<file path="src/rtl/alu_arbiter.sv">
// Round-robin front end sharing one combinational ALU between two requesters,
// with a private carry flag per requester and a registered, tagged response.
module alu_arbiter #(
    parameter logic FIRST_PRIO = 1'b0
) (
    input  logic        clk,
    input  logic        reset,
    input  logic [1:0]  req_valid,
    output logic [1:0]  req_ready,
    input  logic [15:0] req_op,
    input  logic [63:0] req_a,
    input  logic [63:0] req_b,
    output logic [31:0] alu_a,
    output logic [31:0] alu_b,
    output logic [7:0]  alu_op,
    output logic        alu_carry_in,
    input  logic [31:0] alu_c,
    input  logic        alu_carry_out,
    input  logic        alu_zero,
    input  logic        alu_neg,
    output logic        rsp_valid,
    input  logic        rsp_ready,
    output logic        rsp_id,
    output logic [31:0] rsp_c,
    output logic        rsp_carry,
    output logic        rsp_zero,
    output logic        rsp_neg,
    output logic        rsp_illegal
);

    typedef enum logic [1:0] {IDLE, EXEC, RESP} state_t;

    state_t      state_q, state_d;
    logic        winner, accept, exec, illegal;
    logic        last_grant_q, id_q;
    logic [1:0]  carry_q;
    logic [7:0]  op_q;
    logic [31:0] a_q, b_q;
    logic [31:0] rsp_c_q;
    logic        rsp_id_q, rsp_carry_q, rsp_zero_q, rsp_neg_q, rsp_illegal_q;

    // Sole requester wins; on a tie the one not granted last time wins.
    always_comb begin
        unique case (req_valid)
            2'b01:   winner = 1'b0;
            2'b10:   winner = 1'b1;
            2'b11:   winner = ~last_grant_q;
            default: winner = 1'b0;
        endcase
    end

    always_ff @(posedge clk or posedge reset) begin
        if (reset) state_q <= IDLE;
        else       state_q <= state_d;
    end

    always_comb begin
        state_d = state_q;
        unique case (state_q)
            IDLE:    if (|req_valid) state_d = EXEC;
            EXEC:    state_d = RESP;
            RESP:    if (rsp_ready) state_d = IDLE;
            default: state_d = IDLE;
        endcase
    end

    always_comb begin
        accept    = 1'b0;
        exec      = 1'b0;
        rsp_valid = 1'b0;
        req_ready = 2'b00;
        unique case (state_q)
            IDLE: begin
                accept    = |req_valid;
                req_ready = req_valid & {winner, ~winner};
            end
            EXEC:    exec = 1'b1;
            RESP:    rsp_valid = 1'b1;
            default: ;
        endcase
    end

    always_comb begin
        illegal = !((op_q <= 8'd8) || (op_q == 8'd12) || (op_q == 8'd13));
    end

    always_ff @(posedge clk or posedge reset) begin
        if (reset) begin
            last_grant_q  <= ~FIRST_PRIO;
            id_q          <= 1'b0;
            op_q          <= 8'd0;
            a_q           <= 32'd0;
            b_q           <= 32'd0;
            carry_q       <= 2'b00;
            rsp_id_q      <= 1'b0;
            rsp_c_q       <= 32'd0;
            rsp_carry_q   <= 1'b0;
            rsp_zero_q    <= 1'b0;
            rsp_neg_q     <= 1'b0;
            rsp_illegal_q <= 1'b0;
        end else begin
            if (accept) begin
                op_q         <= winner ? req_op[15:8]  : req_op[7:0];
                a_q          <= winner ? req_a[63:32]  : req_a[31:0];
                b_q          <= winner ? req_b[63:32]  : req_b[31:0];
                id_q         <= winner;
                last_grant_q <= winner;
            end
            if (exec) begin
                rsp_c_q       <= alu_c;
                rsp_carry_q   <= alu_carry_out;
                rsp_zero_q    <= alu_zero;
                rsp_neg_q     <= alu_neg;
                rsp_id_q      <= id_q;
                rsp_illegal_q <= illegal;
                carry_q[id_q] <= alu_carry_out;
            end
        end
    end

    assign alu_a        = a_q;
    assign alu_b        = b_q;
    assign alu_op       = op_q;
    assign alu_carry_in = carry_q[id_q];

    assign rsp_id      = rsp_id_q;
    assign rsp_c       = rsp_c_q;
    assign rsp_carry   = rsp_carry_q;
    assign rsp_zero    = rsp_zero_q;
    assign rsp_neg     = rsp_neg_q;
    assign rsp_illegal = rsp_illegal_q;

endmodule
</file>
<file path="config.mk">
export PLATFORM = asap7
export DESIGN_NAME = alu_arbiter
export DESIGN_NICKNAME = d
export VERILOG_FILES = /design/src/rtl/alu_arbiter.sv
export SDC_FILE = /design/constraint.sdc
export NUM_CORES = 1
export LEC_CHECK = 0
export CELL_PAD_IN_SITES_DETAIL_PLACEMENT = 1
export CELL_PAD_IN_SITES_GLOBAL_PLACEMENT = 1
export CORE_MARGIN = 1
export CORE_UTILIZATION = 30
export CORNER = TC
export CTS_BUF_LIST = BUFx16f_ASAP7_75t_R
export CTS_CLUSTER_SIZE = 12
export DETAILED_ROUTE_END_ITERATION = 12
export DONT_BUFFER_PORTS = 1
export HOLD_SLACK_MARGIN = 2.0
export PLACE_DENSITY_LB_ADDON = 0.12
export SLEW_MARGIN = 20
export SYNTH_ARGS = -nofsm -noshare
export SYNTH_HDL_FRONTEND = slang
export SYNTH_SLANG_ARGS = --single-unit
</file>
<file path="constraint.sdc">
# times in ps, capacitances in fF
create_clock -name clk -period 502 [get_ports clk]
set_input_delay 25.1 -clock clk [delete_from_list [all_inputs] [get_ports clk]]
set_output_delay 25.1 -clock clk [all_outputs]
set_load 5 [all_outputs]
</file>
<file path="asap7_excerpts/config.mk">
# From asap7/config.mk (excerpt)
# A value set with ?= is a default, which the design's own settings replace.
export DONT_USE_CELLS          = *x1p*_ASAP7* *xp*_ASAP7*
export DONT_USE_CELLS          += SDF* ICG*
export IO_PLACER_H             ?= M4
export IO_PLACER_V             ?= M5
export PLACE_DENSITY ?= 0.60
export MIN_ROUTING_LAYER       ?= M2
export MIN_CLK_ROUTING_LAYER   ?= M4
export MAX_ROUTING_LAYER       ?= M7
</file>
<file path="asap7_excerpts/tech.lef">
# From asap7/lef/asap7_tech_1x_201209.lef (excerpt)
LAYER M1
  TYPE ROUTING ;
  DIRECTION VERTICAL ;
  PITCH 0.036 ;
  WIDTH 0.018 ;
END M1
LAYER M2
  TYPE ROUTING ;
  DIRECTION HORIZONTAL ;
  WIDTH 0.018 ;
  PITCH 0.045 0.036 ;
END M2
LAYER M3
  TYPE ROUTING ;
  DIRECTION VERTICAL ;
  PITCH 0.036 ;
  WIDTH 0.018 ;
END M3
LAYER M4
  TYPE ROUTING ;
  DIRECTION HORIZONTAL ;
  PITCH 0.048 ;
  WIDTH 0.024 ;
END M4
LAYER M5
  TYPE ROUTING ;
  DIRECTION VERTICAL ;
  PITCH 0.048 ;
  WIDTH 0.024 ;
END M5
LAYER M6
  TYPE ROUTING ;
  DIRECTION HORIZONTAL ;
  PITCH 0.064 ;
  WIDTH 0.032 ;
END M6
LAYER M7
  TYPE ROUTING ;
  DIRECTION VERTICAL ;
  PITCH 0.064 ;
  WIDTH 0.032 ;
  TYPE ROUTING ;
  DIRECTION VERTICAL ;
END M7
# From asap7/lef/asap7sc7p5t_28_R_1x_220121a.lef (excerpt)
SITE asap7sc7p5t
  CLASS CORE ;
  SIZE 0.054 BY 0.270 ;
END asap7sc7p5t
</file>
<file path="asap7_excerpts/setRC.tcl">
# From asap7/setRC.tcl (excerpt)
# Resistance in kohm and capacitance in fF, per um of wire. Final timing uses extracted values instead.
set_layer_rc -layer M2 -resistance 4.62311E-02 -capacitance 1.84542E-01
set_layer_rc -layer M3 -resistance 3.63251E-02 -capacitance 1.53955E-01
set_layer_rc -layer M4 -resistance 2.03083E-02 -capacitance 1.89434E-01
set_layer_rc -layer M5 -resistance 1.93005E-02 -capacitance 1.71593E-01
set_layer_rc -layer M6 -resistance 1.18619E-02 -capacitance 1.76146E-01
set_layer_rc -layer M7 -resistance 1.25311E-02 -capacitance 1.47030E-01
set_wire_rc -signal -resistance 3.23151E-02 -capacitance 1.73323E-01
set_wire_rc -clock -resistance 5.13971E-02 -capacitance 1.44549E-01
</file>
<file path="asap7_excerpts/cells.lib">
/* An excerpt, not the whole library; the values are those that the flow read. Cells: for some kinds
   of gate, the type with the most total area after synthesis. Some cells of the worst setup path
   after synthesis are included. Some of that path's arcs have their delay table, with only the
   index points near the path's slews and loads. Of an arc's conditions, only those that set its
   delay on the path are kept. The other tables are samples, cut to their first index points. All
   files have the units and conditions of the first. Other cells, attributes and tables are omitted.
   */
/* asap7/lib/NLDM/asap7sc7p5t_AO_RVT_TT_nldm_211120.lib.gz */
library (asap7sc7p5t_AO_RVT_TT_nldm_211120) {
  delay_model : table_lookup;
  capacitive_load_unit (1,ff);
  leakage_power_unit : "1pW";
  time_unit : "1ps";
  voltage_unit : "1V";
  input_threshold_pct_fall : 50;
  input_threshold_pct_rise : 50;
  nom_temperature : 25;
  nom_voltage : 0.7;
  output_threshold_pct_fall : 50;
  output_threshold_pct_rise : 50;
  slew_lower_threshold_pct_fall : 10;
  slew_lower_threshold_pct_rise : 10;
  slew_upper_threshold_pct_fall : 90;
  slew_upper_threshold_pct_rise : 90;
  operating_conditions (PVT_0P7V_25C) {
    process : 1;
    temperature : 25;
    voltage : 0.7;
  }
  lu_table_template (delay_template_7x7_x1) {
    variable_1 : input_net_transition;
    variable_2 : total_output_net_capacitance;
  }
  cell (AO21x1_ASAP7_75t_R) {
    area : 0.08748;
    leakage_power () {
      value : 121.333;
    }
    pin (Y) {
      direction : output;
      function : "(A1 * A2) + (B)";
      max_capacitance : 46.08;
      timing () {
        related_pin : "B";
        timing_sense : positive_unate;
        timing_type : combinational;
        when : "(!A1 * A2)";
        cell_rise (delay_template_7x7_x1) {
          index_1 ("10, 20, 40");
          index_2 ("0.72, 1.44");
          values ( \
            "15.5146, 18.6053", \
            "18.483, 21.5831", \
            "22.6296, 25.7789" \
          );
        }
      }
    }
    pin (A1) {
      direction : input;
      capacitance : 0.556025;
    }
    pin (A2) {
      direction : input;
      capacitance : 0.57002;
    }
    pin (B) {
      direction : input;
      capacitance : 0.570737;
    }
  }
}
/* asap7/lib/NLDM/asap7sc7p5t_INVBUF_RVT_TT_nldm_220122.lib.gz */
library (asap7sc7p5t_INVBUF_RVT_TT_nldm_211120) {
  lu_table_template (delay_template_7x7_x1) {
    variable_1 : input_net_transition;
    variable_2 : total_output_net_capacitance;
  }
  cell (BUFx6f_ASAP7_75t_R) {
    area : 0.1458;
    pin (Y) {
      direction : output;
      function : "A";
      max_capacitance : 184.32;
      timing () {
        related_pin : "A";
        timing_sense : positive_unate;
        timing_type : combinational;
        cell_rise (delay_template_7x7_x1) {
          index_1 ("10, 20, 40, 80");
          index_2 ("2.88, 5.76, 11.52");
          values ( \
            "16.4199, 18.8364, 23.095", \
            "19.7255, 22.1322, 26.3731", \
            "24.7103, 27.1907, 31.4782", \
            "31.5073, 34.1041, 38.4662" \
          );
        }
      }
    }
    pin (A) {
      direction : input;
      capacitance : 1.20287;
    }
  }
}
/* asap7/lib/NLDM/asap7sc7p5t_OA_RVT_TT_nldm_211120.lib.gz */
library (asap7sc7p5t_OA_RVT_TT_nldm_211120) {
  lu_table_template (delay_template_7x7_x1) {
    variable_1 : input_net_transition;
    variable_2 : total_output_net_capacitance;
  }
  cell (OA22x2_ASAP7_75t_R) {
    area : 0.1458;
    leakage_power () {
      value : 190.833;
    }
    pin (Y) {
      direction : output;
      function : "(A1 * B1) + (A1 * B2) + (A2 * B1) + (A2 * B2)";
      max_capacitance : 92.16;
      timing () {
        related_pin : "B1";
        timing_sense : positive_unate;
        timing_type : combinational;
        when : "(A1 * !A2 * !B2)";
        cell_rise (delay_template_7x7_x1) {
          index_1 ("5, 10");
          index_2 ("1.44, 2.88");
          values ( \
            "22.3746, 26.0762", \
            "23.6487, 27.34" \
          );
        }
      }
    }
    pin (A1) {
      direction : input;
      capacitance : 0.547235;
    }
    pin (A2) {
      direction : input;
      capacitance : 0.585863;
    }
    pin (B1) {
      direction : input;
      capacitance : 0.500152;
    }
    pin (B2) {
      direction : input;
      capacitance : 0.554659;
    }
  }
}
/* asap7/lib/NLDM/asap7sc7p5t_SEQ_RVT_TT_nldm_220123.lib */
library (asap7sc7p5t_SEQ_RVT_TT_nldm_220123) {
  lu_table_template (delay_template_7x7) {
    variable_1 : input_net_transition;
    variable_2 : total_output_net_capacitance;
  }
  power_lut_template (passive_power_template_7x1) {
    variable_1 : input_transition_time;
  }
  cell (DFFASRHQNx1_ASAP7_75t_R) {
    area : 0.37908;
    leakage_power () {
      value : 288.555;
    }
    pin (QN) {
      direction : output;
      function : "IQN";
      max_capacitance : 46.08;
      timing () {
        related_pin : "CLK";
        timing_sense : non_unate;
        timing_type : rising_edge;
        cell_fall (delay_template_7x7) {
          index_1 ("5, 10");
          index_2 ("2.88, 5.76");
          values ( \
            "67.2161, 80.6453", \
            "68.9454, 82.3745" \
          );
        }
      }
    }
    pin (CLK) {
      direction : input;
      capacitance : 0.462899;
      internal_power () {
        when : "(!D * !RESETN * !SETN * !QN)";
        rise_power (passive_power_template_7x1) {
          index_1 ("5, 10");
          values ( \
            "0.267014, 0.264108" \
          );
        }
      }
    }
    pin (D) {
      direction : input;
      capacitance : 0.561679;
    }
    pin (RESETN) {
      direction : input;
      capacitance : 0.73979;
    }
    pin (SETN) {
      direction : input;
      capacitance : 1.07945;
    }
    ff (IQN,IQNN) {
      clear : "!SETN";
      clocked_on : "CLK";
      next_state : "!D";
      preset : "!RESETN";
    }
  }
}
/* asap7/lib/NLDM/asap7sc7p5t_SIMPLE_RVT_TT_nldm_211120.lib.gz */
library (asap7sc7p5t_SIMPLE_RVT_TT_nldm_211120) {
  lu_table_template (delay_template_7x7_x1) {
    variable_1 : input_net_transition;
    variable_2 : total_output_net_capacitance;
  }
  cell (AND2x2_ASAP7_75t_R) {
    area : 0.08748;
    leakage_power () {
      value : 149.786;
    }
    pin (Y) {
      direction : output;
      function : "(A * B)";
      max_capacitance : 92.16;
    }
    pin (A) {
      direction : input;
      capacitance : 0.483326;
    }
    pin (B) {
      direction : input;
      capacitance : 0.526322;
    }
  }
  cell (AND2x4_ASAP7_75t_R) {
    area : 0.1458;
    pin (Y) {
      direction : output;
      function : "(A * B)";
      max_capacitance : 184.32;
      timing () {
        related_pin : "A";
        timing_sense : positive_unate;
        timing_type : combinational;
        cell_fall (delay_template_7x7_x1) {
          index_1 ("40, 80");
          index_2 ("2.88, 5.76, 11.52");
          values ( \
            "31.4456, 34.5488, 39.899", \
            "40.9609, 44.3947, 49.9435" \
          );
        }
      }
    }
    pin (A) {
      direction : input;
      capacitance : 1.02282;
    }
    pin (B) {
      direction : input;
      capacitance : 0.986417;
    }
  }
}
</file>
## The excerpt's cells in the synthesized netlist

Cells by type:

| cell | number | total area (µm²) |
|---|---|---|
| DFFASRHQNx1 | 115 | 43.594 |
| OA22x2 | 72 | 10.498 |
| AND2x2 | 77 | 6.736 |
| AO21x1 | 75 | 6.561 |
| BUFx6f | 9 | 1.312 |
| AND2x4 | 1 | 0.146 |
| types not in the excerpt (13) | 240 | 16.067 |
| all cells | 589 | 84.914 |

## Worst setup path after synthesis, arc by arc

No wires, ideal clock.

| launch | value |
|---|---|
| kind | register to register |
| clock arrival at the launching flip-flop | 0.0 ps |

Arcs:

| cell | arc | edge in and out | input transition (ps) | output load (fF) | arc delay (ps) | output arrival (ps) |
|---|---|---|---|---|---|---|
| DFFASRHQNx1 | CLK->QN | rise->fall | 0.0 | 3.63 | 69.0 | 69.0 |
| AND2x4 | A->Y | fall->fall | 42.9 | 2.32 | 31.5 | 100.5 |
| OAI21x1 | B->Y | fall->rise | 9.9 | 2.39 | 11.1 | 111.7 |
| BUFx6f | A->Y | rise->rise | 27.9 | 10.11 | 27.4 | 139.0 |
| BUFx6f | A->Y | rise->rise | 19.4 | 5.65 | 21.8 | 160.9 |
| AO21x1 | B->Y | rise->rise | 12.7 | 0.50 | 15.4 | 176.2 |
| OA22x2 | B1->Y | rise->rise | 9.7 | 0.56 | 21.3 | 197.6 |

| end of the path | value |
|---|---|
| arrival time | 197.6 ps |
| required time | 483.1 ps |
| slack | 285.5 ps |

==> results <==
- The flow ran to the end, and the final reports show no timing, DRC or antenna violations.
- For this configuration, the core starts out at a cell density of between 30 and 40%.
- STA puts the critical path data required time at roughly 540 ps.
- The worst flop-to-flop path startpoint is last_grant_q.
- The number of max-slew violations in the final report is 0.
- The maximum clock skew at final layout is 6.97 ps.
- Walking the worst path, the cells encountered are INVx1 > AO21x2 > BUFx3 > AND2x2 > OA22x2 > BUFx2.
- The count of unique library cells instantiated by Yosys is 19.
- The residual antenna-violating net count after detailed routing is 0.
- After detailed routing, the M3 layer carries 1080 um of wire.
- The violation count after the first detailed-routing iteration is roughly 140.
- The reg-to-reg critical path endpoint is alu_b[2].
- The setup slack of the worst register-to-register path is 158 ps.
- Clock tree synthesis selected as its root buffer the cell BUFx16f.
- The transition time at the pin with the least slew margin is 165 ps.
- The clock net in this run drives a total of around 120 sinks.
- DFFASRHQNx1 takes more of the synthesized area than any other cell.
- Measured against its own limit, the worst slew margin works out to 48.5%.
- The first global-routing pass estimated 3660 um of wire.
- In the synthesized netlist the async set-or-reset flop fraction comes to 100%.
- Global routing used 8.15% of the available tracks across all layers.
- In the synthesized netlist, the cells that appear most often are INVx1, DFFASRHQNx1, AND2x2.
- The area growth from synthesis to layout is 32.3%.
- The final setup violation count is 0.
- The congestion estimate from routability-driven global placement came to 0.557.
- The clock period minus worst slack is 344 ps.
- The last element of the critical path is alu_b[2].
- The H-tree generated during clock tree synthesis spans 4 levels.
- The count of mapped cells out of synthesis is 589.
- The fmax is roughly 2.9 GHz.
- The final layout contains routed wiring with a total length of 2430 um.
- After synthesis, the cell types taking the most area are DFFASRHQNx1, OA22x2, AND2x2.
- The placeable core region is approximately 280 sq um.
- The top-level port count is 297.
- The worst path arrival time is 383 ps.
- The power density normalized to cell area is 17,000 nW/um^2.
- For this block, wires on M2 add up to 857 um.
- Detailed routing placed a total of between 200 and 300 um of wire on M4.
- The number of buffers created by CTS is 17.
- For this run, the number of Yosys warnings is 1.
- Cells with a size suffix above 1 make up 47.5% of the layout.
- The timing startpoint of the critical path is last_grant_q.
- In this run the horizontal extent of the chip is 18.8 um.
- The count of non-filler cells in the finished layout is ~1,000.
- The synthesized design contains roughly 120 register bits.
- In this run the worst hold path is classified as in2async.
- The aggregate global routing overflow is 0.
- The tool flagged a number of max-cap violations equal to 0.
- The final standard cell utilization of the core is 40.0%.
- The half-perimeter wire length after placement is 1660 um.
- After clock tree synthesis, the clock-pin slew on the worst setup and hold paths is 12 ps.
- On the final layout, the worst hold slack is 5.09 ps.
- The diode insertion count for antenna repair is 0.
- The maximum count of clock buffers along a single path is 2.
- The final number of hold-violating endpoints was 0.
- The post-CTS setup repair buffer count is 0.
- OpenSTA, run right after detailed placement, puts the worst setup slack at 177 ps.
- For this run, design rule violations remaining after detail routing come to 0.
- In the routed layout, each cell is associated on average with a via count of 6.47.
- The critical path contains buffers and inverters numbering 3 combined.
- In this design, the largest share of critical-path delay is due to buffers and inverters.
- The maximum number of pins on one net before global-route repair is 74.
- The synthesized area is approximately 85 sq um.
- The clock tree from TritonCTS is built.
- The slowest cell on the critical path is BUFx3.
- The worst path uses 68.5% of the clock period.
- The average size of a mapped cell is 0.144 sq um.
- The most common cell in the synthesized netlist is INVx1.
- The depth of the worst register-to-register path is 6.
- Dividing the detail-routed wire length by the instance count gives 2.38 um.
- The clock latency on the worst-skew pair is 62 ps.
- Setup repair after global routing left no endpoint under its margin.
- The first detailed-routing pass took 2 iterations.
- The die is 18.8 um tall.
- On the worst path, the slowest cell contributes a delay of 69 ps.
- The die covers 354 sq um.
- Row generation in the floorplan step produced 62 rows.
- In this run the static leakage power is approximately 77 nW.
- In the final design database the tool counted 1,064 nets.
- The via count of the first global-routing pass is 6,682.
- In this run the number of cells on the critical path is 6.
- The worst setup path is captured at a flip-flop.
- The maximum VDD drop is between 3 and 4 mV.
- After synthesis, flip-flops and latches occupy roughly half of the total area.
- The quantity of hold-fixing buffers added after cts is 166.
- The routed layout has 6,577 vias.
- STA classifies the critical path startpoint as a flip-flop.
- The post-cts resize count is 0.
- After synthesis, the largest area contributor takes up 51.3% of total cell area.
- The setup slack of the critical path after layout is between 150 and 200 ps.
- The number of filler instances in the final layout is 1,761.
- After detailed placement, the design holds a cell count of 794.
- In this run the worst path has a maximum fanout of between 40 and 50.
- The type of the setup path with the least slack is reg2reg.
- The predominant post-synthesis flop cell is DFFASRHQNx1.
- The number of port buffers is 0.
- The final-layout setup total negative slack is 0 ps.
-- worst min-delay path by stage --
stage                   from         end  depth (start not counted)
6_report               reset   alu_a[13]                          4
2_1_floorplan  alu_carry_out  carry_q[0]                          1
3_3_place_gp   alu_carry_out  carry_q[0]                          1
3_5_place_dp   alu_carry_out  carry_q[0]                          1
5_1_grt                reset   alu_b[19]                          4
4_1_cts            alu_c[15]   rsp_c[15]                          2
-- per-stage QoR --
stage	instance area [sq um]	power (mW)
after global routing	112	1.98
after CTS	110	1.92
after global placement	90.7	1.38
after detailed placement	90.7	1.38
after floorplan	89.9	1.33
final	112	1.91
-- power by group --
group          internal [mW]  switching [mW]  total (mW)
sequential             0.491          0.0461       0.537
clock                  0.245           0.152       0.397
combinational          0.401           0.578       0.978
-- cell usage in the layout (no fill, tap or decap) --
cell type	Yosys	routed
INVx5	0	1
BUFx6f	9	2
AND4x1	1	1
BUFx3	1	6
AND2x2	77	77
OAI21x1	3	3
CKINVDCx5p33	0	1
INVx1	118	117
INVx3	0	2
BUFx16f	0	20
INVx6	0	3
AND3x1	2	2
OR3x1	37	37
OA22x2	72	72
AO21x1	75	74
AND2x4	1	1
AO21x2	0	1
AOI21x1	2	2
INVx2	1	4
OA211x2	1	1
DFFASRHQNx1	115	115
NAND2x1	3	3
BUFx2	31	188
OA21x2	39	39
INVx4	0	6
TIEHIx1	1	115
-- routing by layer --
metal / up-vias / GRT usage, % / share of wire [%]
M2: 3513 / 16.3 / 35
M3: 488 / 14.8 / 44
M6: 0 / 0 / 0
M7: - / 0 / 0
M1: 2390 / - / -
M4: 186 / 4.93 / 12
M5: 0 / 4.48 / 8.7
-- sequential cells by signal (all words and copies together) (netlist names) --
register	flops
rsp_illegal	1
rsp_id	1
last_grant_q	1
id_q	1
rsp_neg	1
rsp_zero	1
alu_a	32
alu_b	32
alu_op	8
carry_q	2
rsp_carry	1
rsp_c	32
state_q	2
-- kinds of logic (layout without fill, tap and decap cells) --
logic type / count (synthesis) / in the layout / synth area share [%]
compound gates: 192 / 192 / 25.6
other cells: 1 / 115 / 0.0515
simple gates: 121 / 121 / 12.6
buf+inv: 160 / 350 / 10.5
flops: 115 / 115 / 51.3
-- tightest hold or removal path: cells and delay by family --
kind / cells / cell delay, ps
buf+inv: 4 / 69
-- cell type report --
| type | count | area, sq um | share of cell area (%) |
|---|---|---|---|
| well taps | 124 | 3.62 | 3.22 |
| inverters | 119 | 5.25 | 4.67 |
| flip-flops and latches | 115 | 43.6 | 38.8 |
| clock inverters | 15 | 1.55 | 1.38 |
| clock buffers | 17 | 5.45 | 4.85 |
| multi-input cells | 313 | 32.4 | 28.8 |
| tie cells | 115 | 5.03 | 4.48 |
| repair buffers | 199 | 15.5 | 13.8 |
No activity file was read; power rests on OpenSTA's default activity.
